[config.mk]
export PLATFORM = asap7
export DESIGN_NAME = l3_cache_ctrl
export DESIGN_NICKNAME = d
export VERILOG_FILES = /design/src/rtl/l3_cache_ctrl.sv
export SDC_FILE = /design/constraint.sdc
export NUM_CORES = 1
export LEC_CHECK = 0
export BUFFER_PORTS_ARGS = -buffer_cell BUFx2_ASAP7_75t_R
export CELL_PAD_IN_SITES_DETAIL_PLACEMENT = 0
export CELL_PAD_IN_SITES_GLOBAL_PLACEMENT = 1
export CORE_ASPECT_RATIO = 1.1
export CORE_UTILIZATION = 43
export CORNER = WC
export CTS_CLUSTER_DIAMETER = 5
export DETAILED_ROUTE_END_ITERATION = 16
export PLACE_DENSITY_LB_ADDON = 0.1
export SLEW_MARGIN = 40
export SYNTH_ARGS = -nofsm -noshare
export SYNTH_HDL_FRONTEND = slang
export SYNTH_SLANG_ARGS = --single-unit
[constraint.sdc]
# times in ps, capacitances in fF
create_clock -name CLK -period 430 [get_ports CLK]
set_input_delay 21.5 -clock CLK [delete_from_list [all_inputs] [get_ports CLK]]
set_output_delay 21.5 -clock CLK [all_outputs]
set_load 2 [all_outputs]
[src/rtl/l3_cache_ctrl.sv]
// Control FSM for the L3 cache datapath: request latch, tag lookup, hit read/write,
// miss handling through the lower-level FIFO (eviction, line request, fill, replay).
module l3_cache_ctrl #(
    parameter int FILL_TIMEOUT = 1024,
    parameter int TO_W         = 10
) (
    input  logic       CLK,
    input  logic       Reset,
    input  logic       cpu_req,
    input  logic       cpu_rw,
    output logic       cpu_ready,
    output logic       cpu_done,
    output logic       cpu_err,
    input  logic       Hit,
    input  logic       Desalojo,
    input  logic       fifo_full,
    input  logic       fifo_empty,
    output logic       fifo_push,
    output logic       fifo_pop,
    output logic       Lectura_Escritura,
    output logic       Clear_Main_REG,
    output logic       Clear_Tag_Banks,
    output logic       Clear_Formador,
    output logic       Clear_LDG_REG,
    output logic       Eneable_Main_REG,
    output logic       Eneable_Formador,
    output logic       Eneable_REG,
    output logic       Bank_Eneable,
    output logic       Write_Eneable,
    output logic       Sel_Mux_Bank,
    output logic [1:0] Sel_Mux_Mem,
    output logic       R_W
);

    typedef enum logic [3:0] {
        S_INIT, S_IDLE, S_LATCH, S_LOOKUP, S_HIT_WR, S_RESP,
        S_EV_FORM, S_EV_PUSH, S_RQ_FORM, S_RQ_PUSH,
        S_WAIT_FILL, S_FILL_LATCH, S_FILL_WR, S_ABORT
    } state_t;

    localparam logic [TO_W-1:0] TO_LAST = TO_W'(FILL_TIMEOUT - 1);

    state_t          state, next_state;
    logic [1:0]      way_sel;   // bit 0 doubles as the saved eviction flag
    logic            replay;
    logic [TO_W-1:0] wait_cnt;

    always_ff @(posedge CLK) begin
        if (Reset) begin
            state    <= S_INIT;
            R_W      <= 1'b0;
            way_sel  <= 2'b00;
            replay   <= 1'b0;
            wait_cnt <= '0;
        end else begin
            state <= next_state;
            case (state)
                S_IDLE: begin
                    replay <= 1'b0;
                    if (cpu_req) R_W <= cpu_rw;
                end
                S_LOOKUP: begin
                    if (!Hit && !replay) way_sel <= Desalojo ? 2'b01 : 2'b00;
                end
                S_WAIT_FILL: begin
                    if (!fifo_empty) wait_cnt <= '0;
                    else             wait_cnt <= wait_cnt + 1'b1;
                end
                S_FILL_WR: replay <= 1'b1;
                S_RESP, S_ABORT: begin
                    replay   <= 1'b0;
                    wait_cnt <= '0;
                end
                default: ;
            endcase
        end
    end

    always_comb begin
        next_state        = state;
        cpu_ready         = 1'b0;
        cpu_done          = 1'b0;
        cpu_err           = 1'b0;
        fifo_push         = 1'b0;
        fifo_pop          = 1'b0;
        Lectura_Escritura = 1'b0;
        Clear_Main_REG    = 1'b0;
        Clear_Tag_Banks   = 1'b0;
        Clear_Formador    = 1'b0;
        Clear_LDG_REG     = 1'b0;
        Eneable_Main_REG  = 1'b0;
        Eneable_Formador  = 1'b0;
        Eneable_REG       = 1'b0;
        Bank_Eneable      = 1'b0;
        Write_Eneable     = 1'b0;
        Sel_Mux_Bank      = 1'b0;
        Sel_Mux_Mem       = 2'b00;
        case (state)
            S_INIT: begin
                Clear_Main_REG  = 1'b1;
                Clear_Tag_Banks = 1'b1;
                Clear_Formador  = 1'b1;
                Clear_LDG_REG   = 1'b1;
                next_state      = S_IDLE;
            end
            S_IDLE: begin
                cpu_ready = 1'b1;
                if (cpu_req) next_state = S_LATCH;
            end
            S_LATCH: begin
                Eneable_Main_REG = 1'b1;
                next_state       = S_LOOKUP;
            end
            S_LOOKUP: begin
                Bank_Eneable = 1'b1;
                Sel_Mux_Mem  = 2'b10;
                if (Hit)         next_state = R_W ? S_HIT_WR : S_RESP;
                else if (replay) next_state = S_ABORT;  // filled line must hit; no second fill
                else             next_state = Desalojo ? S_EV_FORM : S_RQ_FORM;
            end
            S_HIT_WR: begin
                Bank_Eneable  = 1'b1;
                Write_Eneable = 1'b1;
                Eneable_REG   = 1'b1;
                Sel_Mux_Mem   = 2'b10;
                next_state    = S_RESP;
            end
            S_RESP: begin
                cpu_done   = 1'b1;
                next_state = S_IDLE;
            end
            S_EV_FORM, S_RQ_FORM: begin
                Eneable_Formador = 1'b1;
                Sel_Mux_Mem      = way_sel;
                next_state       = (state == S_EV_FORM) ? S_EV_PUSH : S_RQ_PUSH;
            end
            S_EV_PUSH, S_RQ_PUSH: begin
                if (!fifo_full) begin
                    fifo_push  = 1'b1;
                    next_state = (state == S_EV_PUSH) ? S_RQ_FORM : S_WAIT_FILL;
                end
            end
            S_WAIT_FILL: begin
                if (!fifo_empty) begin
                    fifo_pop   = 1'b1;
                    next_state = S_FILL_LATCH;
                end else if (wait_cnt == TO_LAST) begin
                    next_state = S_ABORT;
                end
            end
            S_FILL_LATCH: begin
                Lectura_Escritura = 1'b1;
                Eneable_Main_REG  = 1'b1;
                next_state        = S_FILL_WR;
            end
            S_FILL_WR: begin
                Lectura_Escritura = 1'b1;
                Bank_Eneable      = 1'b1;
                Write_Eneable     = 1'b1;
                Eneable_REG       = 1'b1;
                Sel_Mux_Bank      = 1'b1;
                Sel_Mux_Mem       = way_sel;
                next_state        = S_LATCH;
            end
            S_ABORT: begin
                cpu_done      = 1'b1;
                cpu_err       = 1'b1;
                Clear_LDG_REG = 1'b1;
                next_state    = S_IDLE;
            end
            default: next_state = S_INIT;
        endcase
        // A FIFO side effect in the reset cycle would desynchronise the lower level.
        if (Reset) begin
            fifo_push = 1'b0;
            fifo_pop  = 1'b0;
        end
    end

endmodule
# Word level (Yosys, flattened, before mapping)
# Index checks and enable logic that the tools add are counted.
[totals]
ff_bits = 18
input_bits = 8
output_inout_bits = 19
wordCells = 77
[op_classes]
add_sub_neg = 1
eq_ne = 17
muxes = 33
reduce_logical = 21
[op_table]
columns = ["op", "n"]
rows = [
  ["$pmux 4 s10", 1],
  ["$mux 4", 8],
  ["$eq 4x4->1 const B", 6],
  ["$pmux 10 s2", 1],
  ["$mux 1", 19],
  ["$eq 4x3->1 const B", 4],
  ["$reduce_or 2->1", 8],
  ["$reduce_or 3->1", 4],
  ["$add 10x1->10 const B", 1],
  ["$eq 10x10->1 const B", 1],
  ["$mux 10", 1],
  ["$eq 4x2->1 const B", 2],
  ["$eq 4x1->1 const B", 1],
  ["$logic_not 4->1", 1],
  ["$ne 2x2->1 const B", 2],
  ["$pmux 2 s2", 1],
  ["$reduce_and 2->1", 2],
  ["$reduce_bool 2->1", 2],
  ["$ne 3x3->1 const B", 1],
  ["$reduce_and 3->1", 1],
  ["$logic_not 1->1", 2],
  ["$mux 2", 1],
  ["$pmux 1 s2", 1],
  ["$logic_and 1x1->1", 1],
]

# Logic depth before layout (Yosys ltp)
# Gate-level depths: netlist (run 1).
[logic_depth]
word_depth = 4
ltp_mapped = 8
ltp_nobuf = 5

# Worst setup path before layout (run 1)
# No wires, ideal clock.
[synth_path]
path_type = "register to register"
startpoint = "reg state[0]"
endpoint = "reg wait_cnt[3]"
setup_ps = 8.2
t_arrival_ps = 394.1
required_ps = 421.8
setup_slack_ps = 27.7
path_stages_with_launch = 8
path_buffers = 3
synth_period_minus_slack_ps = 402.3
path_cell_list = "DFFHQNx1 INVx3 OR4x1 BUFx6f OA211x2 BUFx4f OA211x2 BUFx3"
[synth_via]
elab_chain_len = 3
word_cells_on_any_way = 6
classes_between = "eq/ne (3); mux (1); reduce/logical (2)"
[synth_lines]
columns = ["item", "line_no", "text"]
rows = [
  ["from (decl)", "43", "state_t state, next_state;"],
  ["from (signal assigned)", "56", "state <= next_state;"],
  ["$eq 4x4->1 / $eq 4x3->1 (equally long branches)", "57", "case (state)"],
  ["$reduce_or 2->1 (no line)", "-", ""],
  ["$pmux 10 s2 / $reduce_bool 2->1 (equally long branches)", "-", ""],
  ["to (signal assigned)", "67", "else wait_cnt <= wait_cnt + 1'b1;"],
  ["to (decl)", "46", "logic [TO_W-1:0] wait_cnt;"],
]
# Several ways; a longest one is shown, not always the timed one.
# A chain may end at the register's enable or synchronous reset.

# Final worst setup path (run 1)
[layout_path]
startpoint = "reg state[1]"
endpoint = "out Sel_Mux_Mem[0]"
[layout_via]
elab_chain_len = 3
word_cells_on_any_way = 8
classes_between = "eq/ne (5); mux (1); reduce/logical (2)"
[layout_lines]
columns = ["item", "line_no", "text"]
rows = [
  ["$eq 4x3->1 (tied with other cells)", "98", "case (state)"],
  ["$reduce_or 3->1 (no line) / $reduce_or 2->1 (equally long branches)", "-", ""],
  ["$pmux 2 s2 *", "98", ""],
  ["to (decl)", "31", "output logic [1:0] Sel_Mux_Mem,"],
]
# Every way passes the cells marked *; elsewhere a longest branch is shown, timed or not.

==> run_summary.xml, run 1 <==
<?xml version="1.0" encoding="UTF-8"?>
<metrics>
  <group name="sta">
    <metric name="setup_repair_after_global_routing_missed_its_margin" unit="">false</metric>
    <metric name="final-hold-violation-count" unit="">0</metric>
    <metric name="final.setup.tns" unit="ps">0</metric>
    <metric name="setup_viol" unit="">0</metric>
    <metric name="timing_max_transition_violations_final" unit="">0</metric>
    <metric name="finalWorstSetupSlack" unit="ps">11.1</metric>
    <metric name="timing.slew.headroom" unit="%">68.8</metric>
    <metric name="timing.clock.skew" unit="ps">6.10</metric>
    <metric name="period_share" unit="%">97.4</metric>
    <metric name="min_period" unit="ps">419</metric>
    <metric name="worst_pin_slew" unit="ps">99.8</metric>
    <metric name="fin_hold_ws" unit="ps">14.5</metric>
    <metric name="fmax" unit="MHz">2390</metric>
  </group>
  <group name="synthesis">
    <metric name="ys_dominant_reg_cell" unit="">DFFHQNx1_ASAP7_75t_R</metric>
    <metric name="mapped_avg_cell_area" unit="um2">0.115</metric>
    <metric name="synth_most_common_cell" unit="">DFFHQNx1_ASAP7_75t_R</metric>
    <metric name="synthesis.nets" unit="">169</metric>
    <metric name="synth.top_cells.by_count" unit="">DFFHQNx1_ASAP7_75t_R, BUFx2_ASAP7_75t_R, INVx1_ASAP7_75t_R, AND3x1_ASAP7_75t_R, AO21x1_ASAP7_75t_R</metric>
    <metric name="yosysWarnings" unit="">1</metric>
    <metric name="synth_top_area_share" unit="%">26.8</metric>
    <metric name="synth_cells" unit="">161</metric>
    <metric name="post_synth_num_cell_types" unit="">31</metric>
    <metric name="synth_top_area_cell" unit="">DFFHQNx1_ASAP7_75t_R</metric>
    <metric name="synth-async-reset-ratio" unit="%">0</metric>
    <metric name="synth-seq-area-share" unit="%">26.8</metric>
    <metric name="cells_taking_the_most_area_after_synthesis" unit="">DFFHQNx1_ASAP7_75t_R, BUFx2_ASAP7_75t_R, AND3x1_ASAP7_75t_R</metric>
    <metric name="area_of_the_mapped_netlist" unit="um2">18.5</metric>
    <metric name="postSynthRegisterBits" unit="">17</metric>
  </group>
  <group name="route">
    <metric name="wl_m3" unit="um">200</metric>
    <metric name="routed_wirelength" unit="um">394</metric>
    <metric name="vias_per_cell" unit="">6.41</metric>
    <metric name="drc" unit="">0</metric>
    <metric name="routedWlPerCell" unit="um">1.63</metric>
    <metric name="m4WireLength" unit="um">28</metric>
    <metric name="via_count" unit="">1544</metric>
    <metric name="detailed_routing_iterations_pass_1" unit="">2</metric>
    <metric name="route.antenna.remaining_nets" unit="">0</metric>
    <metric name="drt-m2-wl" unit="um">150</metric>
    <metric name="drt_first_iter_violations" unit="">27</metric>
  </group>
  <group name="pwr">
    <metric name="cellPowerDensity" unit="nW/um2">5260</metric>
    <metric name="static_leak" unit="nW">299</metric>
    <metric name="internal-power" unit="mW">0.0741</metric>
    <metric name="power.share.combinational" unit="%">47.3</metric>
    <metric name="power.share.sequential" unit="%">36.0</metric>
    <metric name="switching_share" unit="%">36.2</metric>
    <metric name="power_switching" unit="mW">0.0421</metric>
    <metric name="ir_drop" unit="mV">1.31</metric>
    <metric name="power.share.clock" unit="%">16.6</metric>
  </group>
  <group name="clocking">
    <metric name="number_of_sinks_handled_by_clock_tree_synthesis" unit="">17</metric>
    <metric name="worstSkewPairLatency" unit="ps">67</metric>
    <metric name="max-clock-path-buffers" unit="">2</metric>
    <metric name="tritoncts" unit="">built</metric>
    <metric name="cts_max_level" unit="">1</metric>
    <metric name="path_clk_slew" unit="ps">50</metric>
    <metric name="cts_root_buf" unit="">BUFx2_ASAP7_75t_R</metric>
    <metric name="cts-buffers-inserted" unit="">3</metric>
  </group>
  <group name="layout">
    <metric name="finalCoreUtilization" unit="%">52.9</metric>
    <metric name="fin_area" unit="um2">22.2</metric>
    <metric name="syn2layout_area_growth" unit="%">19.9</metric>
    <metric name="n_antenna_cell" unit="">0</metric>
    <metric name="finalNetCount" unit="">200</metric>
    <metric name="drive_above_1_share" unit="%">45.5</metric>
  </group>
  <group name="global_routing">
    <metric name="pin_count_of_the_biggest_net_entering_global_routing" unit="">20</metric>
    <metric name="first_pass_grt_wire_length" unit="um">653</metric>
    <metric name="grt_use_total" unit="%">6.86</metric>
    <metric name="grt-ovfl-total" unit="">0</metric>
    <metric name="via_count_of_the_first_global_routing_pass" unit="">1476</metric>
  </group>
  <group name="critical_path">
    <metric name="worst_setup_path_end_kind" unit="">output port</metric>
    <metric name="crit_path_top_delay_cell" unit="">DFFHQNx1_ASAP7_75t_R</metric>
    <metric name="worst_r2r_startpoint" unit="">state[0]</metric>
    <metric name="timing.critical_path.from_type" unit="">flop</metric>
    <metric name="regToRegSetupSlack" unit="ps">22</metric>
    <metric name="path_max_fanout" unit="">9</metric>
    <metric name="buffer_and_inverter_count_on_the_worst_path" unit="">2</metric>
    <metric name="timing.critical_path.cells" unit="">BUFx2, AND3x1, AO21x1, AND2x2, OA21x2, BUFx6f</metric>
    <metric name="crit-reg2reg-capture" unit="">wait_cnt[7]</metric>
    <metric name="crit_path_required_time" unit="ps">409</metric>
    <metric name="maximum_cell_stage_delay_along_the_critical_path" unit="ps">103</metric>
    <metric name="critPathArrivalTime" unit="ps">397</metric>
    <metric name="worst-setup-path-type" unit="">flop to output port</metric>
    <metric name="timing.reg2reg.worst_path_depth" unit="">5</metric>
    <metric name="path_delay_family" unit="">flip-flops</metric>
  </group>
  <group name="run">
    <metric name="cap_violations" unit="">0</metric>
  </group>
  <group name="placement">
    <metric name="finalWeightedCongestion" unit="">0.507</metric>
    <metric name="hpwl" unit="um">297</metric>
    <metric name="placed_cell_area" unit="um2">20.8</metric>
    <metric name="port-buffer-count" unit="">26</metric>
    <metric name="dp_slack" unit="ps">33.4</metric>
  </group>
  <group name="hold_path">
    <metric name="min-delay-start" unit="">cpu_req</metric>
    <metric name="min_to" unit="">R_W</metric>
    <metric name="hold_path_class" unit="">input port to flop</metric>
    <metric name="min_delay_path_depth" unit="">3</metric>
  </group>
  <group name="floorplan">
    <metric name="fp-row-count" unit="">25</metric>
    <metric name="die-height" unit="um">8.88</metric>
    <metric name="core" unit="um2">41.9</metric>
    <metric name="ioPinCount" unit="">27</metric>
    <metric name="area_of_the_die" unit="um2">73.2</metric>
    <metric name="die_w" unit="um">8.25</metric>
    <metric name="initial_core_utilization" unit="%">44.1</metric>
  </group>
  <group name="status">
    <metric name="status" unit="">completed</metric>
  </group>
</metrics>
registers in the layout (all words and copies together) (netlist names):
signal / flops
replay: 1
state: 4
R_W: 1
wait_cnt: 10
way_sel: 1
through the flow:
step / cells / total power, mW
after floorplan: 161 / 0.0872
final: 241 / 0.117
after global placement: 227 / 0.0950
after global routing: 241 / 0.120
after detailed placement: 227 / 0.0947
after CTS: 237 / 0.115
cell type report:
cell class	instances	area, um2
timing repair buffer	48	3.78
tap	50	1.46
sequential	17	4.96
multi-input combinational	105	10.9
inverter	17	0.816
clock buffer	4	0.292
fill	253	19.8
layer usage:
| metal | track usage (%) | part of all wire [%] | vias to the layer above |
|---|---|---|---|
| M1 | - | - | 622 |
| M2 | 13.9 | 38 | 825 |
| M3 | 14.5 | 51 | 80 |
| M4 | 2.22 | 7.1 | 17 |
| M5 | 2.58 | 3.8 | 0 |
| M6 | 0 | 0 | 0 |
| M7 | 0 | 0 | - |
worst max path at each step:
stage	startpoint	endpoint	slack, ps	cells after the start
2_1_floorplan	state[0]	wait_cnt[3]	28	7
3_3_place_gp	state[2]	state[1]	37	5
3_5_place_dp	state[2]	state[1]	33	5
4_1_cts	state[2]	Sel_Mux_Mem[0]	1	7
5_1_grt	state[1]	Sel_Mux_Mem[0]	1	6
6_report	state[1]	Sel_Mux_Mem[0]	11	6
cells in the final DEF, fill, tap and decap left out, drive strengths merged:
| cell type | n |
|---|---|
| BUF | 52 |
| DFFHQN | 17 |
| INV | 17 |
| AND3 | 12 |
| AO21 | 10 |
| OR3 | 9 |
| OR4 | 9 |
| OA211 | 8 |
| OA21 | 7 |
| NOR2 | 7 |
| OAI21 | 7 |
| AND2 | 7 |
| AND4 | 6 |
| NAND2 | 5 |
| OR2 | 4 |
| AOI21 | 3 |
| AND5 | 2 |
| AO221 | 2 |
| AO31 | 1 |
| OA31 | 1 |
| AOI22 | 1 |
| AOI211 | 1 |
| OA22 | 1 |
| XOR2 | 1 |
| AO32 | 1 |
cells by family after synthesis:
group           Yosys count  share of synthesized area, %
xor+xnor                  1                         0.868
simple gates             61                          30.4
compound gates           43                          27.1
flops                    17                          26.8
buf+inv                  39                          14.7
power by group through the flow:
| stage | logic (mW) | registers (mW) | clock network (mW) |
|---|---|---|---|
| 3_5_place_dp | 0.0510 | 0.0436 | 0 |
| 5_1_grt | 0.0574 | 0.0421 | 0.0205 |
| 3_3_place_gp | 0.0513 | 0.0436 | 0 |
| 2_1_floorplan | 0.0439 | 0.0434 | 0 |
| 4_1_cts | 0.0531 | 0.0419 | 0.0195 |
| 6_report | 0.0552 | 0.0420 | 0.0194 |
timing repair:
item | CTS | global route
hold buffers | 3 | 0
setup buffers | 3 | 4
setup endpoints to repair | 3 | 5
pin swaps | 0 | 0
gates resized for setup | 3 | 10
endpoints found under the hold margin | 3 | 0
worst register-to-register path: stages (launching register included):
cell and delay [ps]:
DFFHQNx1_ASAP7_75t_R 106, BUFx2_ASAP7_75t_R 45, OR3x1_ASAP7_75t_R 69, AO21x1_ASAP7_75t_R 75
OR3x1_ASAP7_75t_R 70, AOI211x1_ASAP7_75t_R 25
(Power assumes the default switching activity.)
==> inputs of run 2 (changes only) <==
--- a/config.mk
+++ b/config.mk
@@ -5,11 +5,12 @@
 export SDC_FILE = /design/constraint.sdc
 export NUM_CORES = 1
 export LEC_CHECK = 0
+export ABC_AREA = 1
 export BUFFER_PORTS_ARGS = -buffer_cell BUFx2_ASAP7_75t_R
 export CELL_PAD_IN_SITES_DETAIL_PLACEMENT = 0
 export CELL_PAD_IN_SITES_GLOBAL_PLACEMENT = 1
 export CORE_ASPECT_RATIO = 1.1
-export CORE_UTILIZATION = 43
+export CORE_UTILIZATION = 44
 export CORNER = WC
 export CTS_CLUSTER_DIAMETER = 5
 export DETAILED_ROUTE_END_ITERATION = 16
==> constraint.sdc (replaced) <==
# times in ps, capacitances in fF
create_clock -name CLK -period 410 [get_ports CLK]
set_input_delay 20.5 -clock CLK [delete_from_list [all_inputs] [get_ports CLK]]
set_output_delay 20.5 -clock CLK [all_outputs]
set_load 2 [all_outputs]
==> run_summary.xml, run 2 <==
<?xml version="1.0" encoding="UTF-8"?>
<metrics>
  <group name="layout">
    <metric name="most_frequent_cells_in_the_layout" unit="">BUFx2_ASAP7_75t_R, NAND2x1_ASAP7_75t_R, NOR2x1_ASAP7_75t_R</metric>
    <metric name="finalCoreUtilization" unit="%">55.0</metric>
    <metric name="n_antenna_cell" unit="">0</metric>
    <metric name="fillerInstances" unit="">270</metric>
    <metric name="layout.cells.most_common" unit="">BUFx2_ASAP7_75t_R</metric>
    <metric name="fin_area" unit="um2">25.2</metric>
    <metric name="syn2layout_area_growth" unit="%">20.5</metric>
    <metric name="regArea" unit="um2">4.96</metric>
    <metric name="largest_regs" unit="">wait_cnt x10, state x4</metric>
    <metric name="largest_register" unit="">wait_cnt</metric>
    <metric name="finalNetCount" unit="">225</metric>
    <metric name="flip_flop_count_of_the_largest_register_all_copies_and_words_added" unit="">10</metric>
    <metric name="drive_above_1_share" unit="%">42.1</metric>
    <metric name="finish.cell_count_without_fillers" unit="">268</metric>
    <metric name="multi_input_comb_area" unit="um2">13.8</metric>
  </group>
  <group name="placement">
    <metric name="port-buffer-count" unit="">26</metric>
    <metric name="placed_cells_incl_taps" unit="">255</metric>
    <metric name="finalWeightedCongestion" unit="">0.520</metric>
    <metric name="hpwl" unit="um">340</metric>
    <metric name="placed_cell_area" unit="um2">23.8</metric>
    <metric name="dp_slack" unit="ps">15.4</metric>
  </group>
  <group name="synthesis">
    <metric name="cells_taking_the_most_area_after_synthesis" unit="">DFFHQNx1_ASAP7_75t_R, NAND2x1_ASAP7_75t_R, NOR2x1_ASAP7_75t_R</metric>
    <metric name="synth.top_cells.by_count" unit="">NAND2x1_ASAP7_75t_R, NOR2x1_ASAP7_75t_R, INVx1_ASAP7_75t_R, DFFHQNx1_ASAP7_75t_R, OAI21x1_ASAP7_75t_R</metric>
    <metric name="synth_cells" unit="">179</metric>
    <metric name="mapped_avg_cell_area" unit="um2">0.117</metric>
    <metric name="postSynthRegisterBits" unit="">17</metric>
    <metric name="ys_dominant_reg_cell" unit="">DFFHQNx1_ASAP7_75t_R</metric>
    <metric name="synth_top_area_cell" unit="">DFFHQNx1_ASAP7_75t_R</metric>
    <metric name="area_of_the_mapped_netlist" unit="um2">20.9</metric>
    <metric name="synthesis.nets" unit="">187</metric>
    <metric name="post_synth_num_cell_types" unit="">29</metric>
    <metric name="yosysWarnings" unit="">1</metric>
    <metric name="synth-seq-area-share" unit="%">23.7</metric>
    <metric name="synth_top_area_share" unit="%">23.7</metric>
    <metric name="synth_most_common_cell" unit="">NAND2x1_ASAP7_75t_R</metric>
    <metric name="synth-async-reset-ratio" unit="%">0</metric>
  </group>
  <group name="pwr">
    <metric name="power.share.clock" unit="%">11.2</metric>
    <metric name="internal-power" unit="mW">0.123</metric>
    <metric name="ir_drop" unit="mV">1.88</metric>
    <metric name="total_power" unit="mW">0.238</metric>
    <metric name="power_switching" unit="mW">0.115</metric>
    <metric name="power.share.sequential" unit="%">21.3</metric>
    <metric name="power.share.combinational" unit="%">67.6</metric>
    <metric name="switching_share" unit="%">48.2</metric>
    <metric name="static_leak" unit="nW">330</metric>
    <metric name="cellPowerDensity" unit="nW/um2">9430</metric>
  </group>
  <group name="critical_path">
    <metric name="worst-setup-path-type" unit="">flop to output port</metric>
    <metric name="worst_setup_path_end_kind" unit="">output port</metric>
    <metric name="path_max_fanout" unit="">3</metric>
    <metric name="path_delay_family" unit="">simple AND/OR/NAND/NOR gates</metric>
    <metric name="buffer_and_inverter_count_on_the_worst_path" unit="">3</metric>
    <metric name="timing.critical_path.cells" unit="">BUFx3, BUFx2, NOR2x2, NAND2x1, NAND2x1, AND3x1, BUFx3</metric>
    <metric name="maximum_cell_stage_delay_along_the_critical_path" unit="ps">89</metric>
    <metric name="critPathArrivalTime" unit="ps">377</metric>
    <metric name="crit_path_required_time" unit="ps">390</metric>
    <metric name="crit_path_top_delay_cell" unit="">DFFHQNx1_ASAP7_75t_R</metric>
    <metric name="timing.critical_path.from_type" unit="">flop</metric>
  </group>
  <group name="sta">
    <metric name="worst_pin_slew" unit="ps">121</metric>
    <metric name="fin_hold_ws" unit="ps">14.8</metric>
    <metric name="final.setup.tns" unit="ps">0</metric>
    <metric name="final-hold-violation-count" unit="">0</metric>
    <metric name="timing_max_transition_violations_final" unit="">0</metric>
    <metric name="finalWorstSetupSlack" unit="ps">12.5</metric>
    <metric name="timing.clock.skew" unit="ps">6.21</metric>
    <metric name="setup_viol" unit="">0</metric>
    <metric name="fmax" unit="MHz">2520</metric>
    <metric name="setup_repair_after_global_routing_missed_its_margin" unit="">true</metric>
    <metric name="period_share" unit="%">97.0</metric>
    <metric name="min_period" unit="ps">398</metric>
    <metric name="timing.slew.headroom" unit="%">62.3</metric>
  </group>
  <group name="route">
    <metric name="route.antenna.remaining_nets" unit="">0</metric>
    <metric name="vias_per_cell" unit="">5.40</metric>
    <metric name="drc" unit="">0</metric>
    <metric name="drt_first_iter_violations" unit="">16</metric>
    <metric name="routedWlPerCell" unit="um">1.44</metric>
    <metric name="via_count" unit="">1447</metric>
    <metric name="routed_wirelength" unit="um">386</metric>
    <metric name="detailed_routing_iterations_pass_1" unit="">3</metric>
  </group>
  <group name="clocking">
    <metric name="number_of_sinks_handled_by_clock_tree_synthesis" unit="">17</metric>
    <metric name="tritoncts" unit="">built</metric>
    <metric name="cts_max_level" unit="">1</metric>
    <metric name="cts-buffers-inserted" unit="">3</metric>
    <metric name="cts_root_buf" unit="">BUFx2_ASAP7_75t_R</metric>
    <metric name="path_clk_slew" unit="ps">50</metric>
    <metric name="worstSkewPairLatency" unit="ps">67</metric>
    <metric name="max-clock-path-buffers" unit="">2</metric>
  </group>
  <group name="hold_path">
    <metric name="hold_path_class" unit="">input port to flop</metric>
  </group>
  <group name="status">
    <metric name="status" unit="">completed</metric>
  </group>
  <group name="floorplan">
    <metric name="die-height" unit="um">9.24</metric>
    <metric name="fp-row-count" unit="">26</metric>
    <metric name="die_w" unit="um">8.58</metric>
    <metric name="core" unit="um2">45.9</metric>
    <metric name="initial_core_utilization" unit="%">45.6</metric>
    <metric name="ioPinCount" unit="">27</metric>
    <metric name="area_of_the_die" unit="um2">79.2</metric>
  </group>
  <group name="global_routing">
    <metric name="grt-ovfl-total" unit="">0</metric>
    <metric name="pin_count_of_the_biggest_net_entering_global_routing" unit="">11</metric>
    <metric name="via_count_of_the_first_global_routing_pass" unit="">1490</metric>
    <metric name="first_pass_grt_wire_length" unit="um">661</metric>
    <metric name="grt_use_total" unit="%">6.49</metric>
  </group>
  <group name="run">
    <metric name="cap_violations" unit="">0</metric>
  </group>
</metrics>
## run 2: final timing paths
check / from / end / slack (ps) / cells after the start
worst max register to register: state[3] / wait_cnt[5] / 18 / 8
worst max-delay path: state[0] / fifo_push / 12 / 7
worst min-delay path: cpu_req / R_W / 15 / 3
worst min register to register: wait_cnt[1] / wait_cnt[1] / 87 / 1
## run 2: logic make-up (layout without fill, tap and decap cells)
kind of cell           Yosys count  in the layout  share of synthesized area, %
and+or+nand+nor                 91             91                          45.1
AOI/OAI and AO/OA               37             37                          19.9
buffers and inverters           34             71                          11.4
DFF                             17             17                          23.7
## run 2: area by class of cell
| class | instances | area share, % |
|---|---|---|
| Clock buffer | 4 | 1.68 |
| Inverter | 26 | 5.66 |
| Multi-Input combinational cell | 128 | 54.6 |
| Sequential cell | 17 | 19.6 |
| Tap cell | 52 | 6.01 |
| Timing Repair Buffer | 41 | 12.4 |
## run 2: worst min-delay path: cells and delay by family
| family | cells | cell delay [ps] |
|---|---|---|
| buffers and inverters | 1 | 24 |
| AO/OA/AOI/OAI | 1 | 48 |
| AND/OR/NAND/NOR | 1 | 16 |
## run 2: power groups by stage
stage	sequential, mW	combinational, mW	clock [mW]
6_report	0.0506	0.161	0.0265
5_1_grt	0.0510	0.169	0.0281
4_1_cts	0.0503	0.156	0.0269
3_5_place_dp	0.0536	0.150	0
3_3_place_gp	0.0536	0.149	0
2_1_floorplan	0.0543	0.127	0
## run 2: repair_timing
action	4_1_cts	5_1_grt
pin swaps	1	7
hold buffers	3	0
gates resized for setup	1	8
hold endpoints to repair	2	0
setup buffers	3	3
cloned	0	0
endpoints found under the setup margin	8	10
## run 2: per-layer routing
layer  GRT usage (%)  part of all wire, %  up-vias  wire length, um
M7                 0                    0        -                0
M6                 0                    0        0                0
M5              1.72                  2.3        0                9
M4              1.68                  5.2       12               20
M3              14.9                   55       43              214
M2              12.8                   37      761              141
M1                 -                    -      631                -
